--- config.mk ---
export PLATFORM = ihp-sg13g2
export DESIGN_NAME = uart_pixel_cmd_parser_flat
export DESIGN_NICKNAME = d
export VERILOG_FILES = /design/src/rtl/uart_pixel_cmd_parser_if.sv /design/src/rtl/uart_pixel_cmd_parser.sv /design/src/flat_wrapper.sv
export SDC_FILE = /design/constraint.sdc
export NUM_CORES = 1
export LEC_CHECK = 0
export BUFFER_PORTS_ARGS = -buffer_cell sg13g2_buf_4
export CAP_MARGIN = 20
export CORE_MARGIN = 20
export CORE_UTILIZATION = 54
export CTS_BUF_LIST = sg13g2_buf_4
export DETAILED_ROUTE_END_ITERATION = 6
export GPL_TIMING_DRIVEN = 0
export PLACE_DENSITY = 0.78
export SETUP_SLACK_MARGIN = 0.02
export SYNTH_ARGS = -nofsm -noshare
export SYNTH_HDL_FRONTEND = slang
export SYNTH_SLANG_ARGS = --single-unit
--- constraint.sdc ---
create_clock -name clk -period 1.4 [get_ports clk]
set_clock_uncertainty 0.2 [all_clocks]
set_input_delay 0.07 -clock clk [delete_from_list [all_inputs] [get_ports clk]]
set_output_delay 0.07 -clock clk [all_outputs]
set_load 0.03 [all_outputs]
--- src/rtl/uart_pixel_cmd_parser_if.sv ---
// Byte-in / pixel-write-out bundle for uart_pixel_cmd_parser.
// master = parser side, slave = UART/frame-buffer side.
interface uart_pixel_cmd_parser_if #(
  parameter int COLOR_W = 8
);
  logic [7:0]         byte_data;
  logic               byte_valid;
  logic               wr_valid;
  logic               wr_ready;
  logic [9:0]         wr_x;
  logic [8:0]         wr_y;
  logic [COLOR_W-1:0] wr_color;
  logic               busy;
  logic               pkt_err;
  logic [7:0]         err_cnt;

  modport master (
    input  byte_data,
    input  byte_valid,
    input  wr_ready,
    output wr_valid,
    output wr_x,
    output wr_y,
    output wr_color,
    output busy,
    output pkt_err,
    output err_cnt
  );

  modport slave (
    output byte_data,
    output byte_valid,
    output wr_ready,
    input  wr_valid,
    input  wr_x,
    input  wr_y,
    input  wr_color,
    input  busy,
    input  pkt_err,
    input  err_cnt
  );
endinterface

--- src/rtl/uart_pixel_cmd_parser.sv ---
// Assembles UART bytes into validated pixel writes.
// Define PIXEL_CMD_CHECKSUM_EN for 7-byte packets with XOR checksum.
module uart_pixel_cmd_parser #(
  parameter logic [7:0] SYNC_BYTE   = 8'hA5,
  parameter int         H_ACTIVE    = 640,
  parameter int         V_ACTIVE    = 480,
  parameter int         COLOR_W     = 8,
  parameter int         TIMEOUT_CYC = 1_000_000
) (
  input logic                     clk,
  input logic                     rst_n,
  uart_pixel_cmd_parser_if.master bus
);
  localparam int TW = $clog2(TIMEOUT_CYC + 1);
  localparam logic [TW-1:0] T_LAST = TW'(TIMEOUT_CYC - 1);

  typedef enum logic [2:0] {
    IDLE,
    XH,
    XL,
    YH,
    YL,
`ifdef PIXEL_CMD_CHECKSUM_EN
    COL,
    CHK
`else
    COL
`endif
  } state_t;

  state_t             state;
  state_t             nxt;
  logic [15:0]        x16;
  logic [15:0]        y16;
  logic [TW-1:0]      tcnt;
  logic               timeout;
  logic               last;
  logic               eval;
  logic               chk_ok;
  logic               range_ok;
  logic               slot_free;
  logic               load;
  logic               drop;
  logic [COLOR_W-1:0] color_eval;

`ifdef PIXEL_CMD_CHECKSUM_EN
  logic [7:0]         color_q;
  logic [7:0]         acc;

  assign last       = (state == CHK);
  assign chk_ok     = (acc == bus.byte_data);
  assign color_eval = color_q[COLOR_W-1:0];
`else
  assign last       = (state == COL);
  assign chk_ok     = 1'b1;
  assign color_eval = bus.byte_data[COLOR_W-1:0];
`endif

  assign timeout   = (state != IDLE) && !bus.byte_valid
                  && (tcnt == T_LAST);
  assign eval      = last && bus.byte_valid;
  assign range_ok  = (x16 < 16'(H_ACTIVE))
                  && (y16 < 16'(V_ACTIVE));
  assign slot_free = !bus.wr_valid || bus.wr_ready;
  assign load      = eval && chk_ok && range_ok && slot_free;
  // overrun, bad checksum and range failures all land here
  assign drop      = (eval && !load) || timeout;
  assign bus.busy  = (state != IDLE);

  always_ff @(posedge clk) begin
    if (!rst_n) state <= IDLE;
    else        state <= nxt;
  end

  always_comb begin
    nxt = state;
    unique case (state)
      IDLE:
        if (bus.byte_valid && bus.byte_data == SYNC_BYTE)
          nxt = XH;
      XH: if (bus.byte_valid) nxt = XL;
      XL: if (bus.byte_valid) nxt = YH;
      YH: if (bus.byte_valid) nxt = YL;
      YL: if (bus.byte_valid) nxt = COL;
`ifdef PIXEL_CMD_CHECKSUM_EN
      COL: if (bus.byte_valid) nxt = CHK;
      CHK: if (bus.byte_valid) nxt = IDLE;
`else
      COL: if (bus.byte_valid) nxt = IDLE;
`endif
      default: nxt = IDLE;
    endcase
    if (timeout) nxt = IDLE;
  end

  always_ff @(posedge clk) begin
    if (!rst_n) begin
      x16  <= '0;
      y16  <= '0;
      tcnt <= '0;
`ifdef PIXEL_CMD_CHECKSUM_EN
      color_q <= '0;
      acc     <= '0;
`endif
    end else begin
      if (state == IDLE || bus.byte_valid || timeout)
        tcnt <= '0;
      else
        tcnt <= tcnt + TW'(1);
      if (bus.byte_valid) begin
        unique case (state)
          XH: x16[15:8] <= bus.byte_data;
          XL: x16[7:0]  <= bus.byte_data;
          YH: y16[15:8] <= bus.byte_data;
          YL: y16[7:0]  <= bus.byte_data;
`ifdef PIXEL_CMD_CHECKSUM_EN
          COL: color_q  <= bus.byte_data;
`endif
          default: ;
        endcase
      end
`ifdef PIXEL_CMD_CHECKSUM_EN
      if (bus.byte_valid) begin
        if (state == IDLE && bus.byte_data == SYNC_BYTE)
          acc <= '0;
        else if (state != IDLE && state != CHK)
          acc <= acc ^ bus.byte_data;
      end
`endif
    end
  end

  always_ff @(posedge clk) begin
    if (!rst_n) begin
      bus.wr_valid <= 1'b0;
      bus.wr_x     <= '0;
      bus.wr_y     <= '0;
      bus.wr_color <= '0;
      bus.pkt_err  <= 1'b0;
      bus.err_cnt  <= '0;
    end else begin
      if (load) begin
        bus.wr_valid <= 1'b1;
        bus.wr_x     <= x16[9:0];
        bus.wr_y     <= y16[8:0];
        bus.wr_color <= color_eval;
      end else if (bus.wr_ready) begin
        bus.wr_valid <= 1'b0;
      end
      bus.pkt_err <= drop;
      if (drop && bus.err_cnt != 8'hFF)
        bus.err_cnt <= bus.err_cnt + 8'd1;
    end
  end
endmodule

--- src/flat_wrapper.sv ---
// flat-port wrapper written by rule: the top's interface ports become plain ports
module uart_pixel_cmd_parser_flat 
#(
  parameter logic [7:0] SYNC_BYTE   = 8'hA5,
  parameter int         H_ACTIVE    = 640,
  parameter int         V_ACTIVE    = 480,
  parameter int         COLOR_W     = 8,
  parameter int         TIMEOUT_CYC = 1_000_000
)
  (clk, rst_n, bus_byte_data, bus_byte_valid, bus_wr_ready, bus_wr_valid, bus_wr_x, bus_wr_y, bus_wr_color, bus_busy, bus_pkt_err, bus_err_cnt);
  uart_pixel_cmd_parser_if #(.COLOR_W(COLOR_W)) bus_i ();
  input logic clk;
  input logic rst_n;
  input wire logic [$bits(bus_i.byte_data)-1:0] bus_byte_data;
  input wire logic [$bits(bus_i.byte_valid)-1:0] bus_byte_valid;
  input wire logic [$bits(bus_i.wr_ready)-1:0] bus_wr_ready;
  output wire logic [$bits(bus_i.wr_valid)-1:0] bus_wr_valid;
  output wire logic [$bits(bus_i.wr_x)-1:0] bus_wr_x;
  output wire logic [$bits(bus_i.wr_y)-1:0] bus_wr_y;
  output wire logic [$bits(bus_i.wr_color)-1:0] bus_wr_color;
  output wire logic [$bits(bus_i.busy)-1:0] bus_busy;
  output wire logic [$bits(bus_i.pkt_err)-1:0] bus_pkt_err;
  output wire logic [$bits(bus_i.err_cnt)-1:0] bus_err_cnt;
  assign bus_i.byte_data = bus_byte_data;
  assign bus_i.byte_valid = bus_byte_valid;
  assign bus_i.wr_ready = bus_wr_ready;
  assign bus_wr_valid = bus_i.wr_valid;
  assign bus_wr_x = bus_i.wr_x;
  assign bus_wr_y = bus_i.wr_y;
  assign bus_wr_color = bus_i.wr_color;
  assign bus_busy = bus_i.busy;
  assign bus_pkt_err = bus_i.pkt_err;
  assign bus_err_cnt = bus_i.err_cnt;
  uart_pixel_cmd_parser #(.SYNC_BYTE(SYNC_BYTE), .H_ACTIVE(H_ACTIVE), .V_ACTIVE(V_ACTIVE), .COLOR_W(COLOR_W), .TIMEOUT_CYC(TIMEOUT_CYC)) u_core (.clk(clk), .rst_n(rst_n), .bus(bus_i));
endmodule
==> impl_metrics.json <==
{
  "status": "finished with violations",
  "violations": "fanout limit, setup timing",
  "seq_power_share_pct": 74.4,
  "place.gp.congestion": 0.490,
  "synth-seq-area-share_pct": 56.0,
  "grt_pass1_vias": 3691,
  "drv_fanout": 1,
  "clockBufferDepth": 2,
  "clkSinkCount": 92,
  "remaining_drc_errors": 0,
  "drt_wl_total_um": 16000,
  "internal-power_uw": 4060,
  "taps": 0,
  "avgViaCountPerCell": 5.46,
  "pin_count": 50,
  "finalSetupViolCount": 55,
  "worstSetupEndpoint": "u_core.bus.wr_x[5]",
  "cts_buffers": 17,
  "critPathLaunch": "u_core.y16[9]",
  "rrSetupSlack_ns": -0.17,
  "slew_headroom_pct": 89.4,
  "drtIter0Drc": 217,
  "placed_area_sq_um": 9540,
  "wl_per_cell_um": 23.9,
  "setup_ws_ns": -0.173,
  "grt-ovfl-total": 0,
  "grt_pass1_wl_um": 24700,
  "crit_top_cell": "buf_16",
  "regToRegEndpoint": "u_core.bus.wr_x[5]",
  "whs_path_depth": 5,
  "worst_pin_slew_ns": 0.266,
  "finalInstanceArea_sq_um": 11000,
  "critical_path_class": "register to register",
  "slowest_stage": "or4_1",
  "syn_inst": 441,
  "antenna_found_initial": 0,
  "crit_cells": 10,
  "power_leakage_uw": 0.289,
  "num_rows": 31,
  "synth_cell_types": 33,
  "ff2ff_path_depth": 10,
  "clock_latency_ns": 0.29,
  "synthTopCellsByArea": "dfrbpq_1 (56%), a21oi_1 (5.4%), nand2b_1 (5.2%)",
  "p_sw_share_pct": 14.6,
  "core_sq_um": 14200,
  "p_sw_uw": 694,
  "synthTopCellsByCount": "dfrbpq_1 (92), nand2_1 (54), a21oi_1 (48)",
  "cp_data_arrival_time_ns": 1.54,
  "crit_chain": "or4_1 -> nor4_2 -> and4_1 -> buf_8 -> buf_16 -> buf_16 -> buf_16 -> buf_16 -> nand2b_1 -> a21oi_1",
  "grt_usage_pct": 8.23,
  "htreeDepth": 4,
  "power_frac_clock_pct": 22.8,
  "ant_nets": 0,
  "hold_class": "input port to register",
  "start_kind": "register",
  "fin_crit_ns": 1.57,
  "irDropWorstVdd_uv": 7750,
  "synth-seq-cells": 92,
  "netlist_area_sq_um": 8050,
  "layout.nets": 669,
  "initial_core_util_pct": 56.5,
  "slew_viol_final": 0,
  "max_cap_viol_count": 0,
  "combPwrFrac_pct": 2.7,
  "setup_tns_ns": -5.18,
  "path_clk_slew_ns": 0.05,
  "max_freq_mhz": 636,
  "grt_max_degree": 17,
  "hpwl_um": 11000,
  "cts_tree": "done",
  "synth_top_area_share_pct": 56.0,
  "num_antenna_cells": 0,
  "finalHoldViolations": 0,
  "die_y_um": 162,
  "area.growth.synth_to_final_pct": 36.1,
  "synth.most_common_cell": "dfrbpq_1",
  "power.density_nw_per_um2": 434,
  "cp_max_fo": 8,
  "cp.required_ns": 1.37,
  "die-area_sq_um": 26300,
  "path_buf_inv": 5,
  "netlist.top_cell.by_area": "dfrbpq_1",
  "worstSetupEndpointType": "register",
  "hp-start": "rst_n",
  "clock_tree.root_cell": "buf_4",
  "critPathTopFamily": "simple AND/OR/NAND/NOR gates",
  "min_period_over_period_pct": 112,
  "slowest_delay_ns": 0.22,
  "drt_first_pass_iters": 4,
  "die_w_um": 162,
  "io_buffers": 48,
  "vias": 3658,
  "rsz0062_at_grt": "yes",
  "r2r-start": "u_core.y16[9]",
  "yosysWarningCount": 1,
  "layout-drive-gt1-share_pct": 24.3,
  "yosys_most_used_dff": "dfrbpq_1",
  "syn_area_per_cell_sq_um": 18.2
}
[timing repair]
action	in CTS	in global routing
endpoints found under the setup margin	72	76
pin swaps	45	20
endpoints found under the hold margin	49	0
gates resized for setup	54	30
cloned	0	0
hold buffers	14	0
setup buffers	20	7
[logic make-up after synthesis]
family | count (synthesis) | synth area share (%)
buffers and inverters | 34 | 4.53
muxes | 17 | 3.83
and+or+nand+nor | 215 | 24.8
DFF | 92 | 56.0
xor gates and xnor gates | 20 | 3.61
other | 1 | 0.0902
AOI/OAI and AO/OA | 62 | 7.17
[power groups by stage]
stage	sequential [uW]	combinational (uW)	clock, uW
3_5_place_dp	3590	96.1	0
5_1_grt	3530	145	1210
2_1_floorplan	3590	47.1	0
4_1_cts	3540	123	1110
3_3_place_gp	3590	88.3	0
6_report	3540	130	1090
[layer usage]
metal	wire, um	global-route usage (%)
Metal2	9060	23.6
Metal3	5900	10.9
Metal4	1000	0
Metal5	26	0
[cell usage in the layout (no fill, tap or decap), types with 2 or more instances in the layout]
| cell | n |
|---|---|
| tiehi | 92 |
| dfrbpq_1 | 83 |
| buf_4 | 68 |
| nand2b_1 | 44 |
| nand2_1 | 42 |
| a21oi_1 | 38 |
| buf_1 | 35 |
| and2_1 | 28 |
| inv_1 | 27 |
| nor2_2 | 20 |
| nor2_1 | 17 |
| mux2_1 | 17 |
| xnor2_1 | 14 |
| dlygate4sd3_1 | 14 |
| buf_16 | 12 |
| nand2_2 | 12 |
| o21ai_1 | 11 |
| a21oi_2 | 10 |
| buf_8 | 9 |
| dfrbpq_2 | 9 |
| buf_2 | 7 |
| nor3_1 | 7 |
| nand4_1 | 6 |
| xor2_1 | 6 |
| nor4_2 | 5 |
| and4_1 | 5 |
| or2_1 | 4 |
| nand3_1 | 4 |
| nor3_2 | 3 |
| and4_2 | 3 |
| nor2b_1 | 2 |
| nand3b_1 | 2 |
| nand2b_2 | 2 |
| or4_1 | 2 |
| a221oi_1 | 2 |
| and3_1 | 2 |
[layout make-up]
cell class,count,area (sq um)
Fill cell,568,3270
Multi-Input combinational cell,314,3330
Clock buffer,17,247
Inverter,12,65.3
Timing Repair Buffer,108,1680
Buffer,20,359
Sequential cell,92,4520
Tie cell,92,668
Clock inverter,15,81.6
[stage by stage]
| step | hold slack, ns | setup WS, ns | util, % | instances | total power [uW] |
|---|---|---|---|---|---|
| 3_5_place_dp | 0.0595 | -0.585 | 67.0 | 598 | 3690 |
| 2_1_floorplan | -0.0242 | 0.0323 | - | 532 | 3640 |
| 3_3_place_gp | 0.0537 | -0.101 | 66.1 | 580 | 3680 |
| 4_1_cts | 0.0666 | -0.135 | 75.5 | 663 | 4770 |
| 6_report | 0.0849 | -0.173 | 77.0 | 670 | 4760 |
| 5_1_grt | 0.111 | -0.229 | 77.0 | 670 | 4880 |
[worst min-delay path, delay by kind of cell]
| kind | cells | cell delay [ns] |
|---|---|---|
| buffers and inverters | 4 | 0.36 |
| AO/OA/AOI/OAI | 1 | 0.07 |
[worst min-delay path by stage]
stage | end | slack, ns
final | u_core.y16[10] | 0.08
after global routing | u_core.bus.wr_y[4] | 0.11
after CTS | u_core.y16[10] | 0.07
after detailed placement | u_core.bus.wr_color[6] | 0.06
after global placement | u_core.bus.wr_color[6] | 0.05
after floorplan | u_core.bus.wr_color[0] | -0.02
[registers in the layout (all words and copies together) (netlist names)]
name,cells
u_core.bus.err_cnt,8
u_core.bus.pkt_err,1
u_core.bus.wr_color,8
u_core.bus.wr_valid,1
u_core.bus.wr_x,10
u_core.bus.wr_y,9
u_core.state,3
u_core.tcnt,20
u_core.x16,16
u_core.y16,16
(Power assumes the default switching activity.)
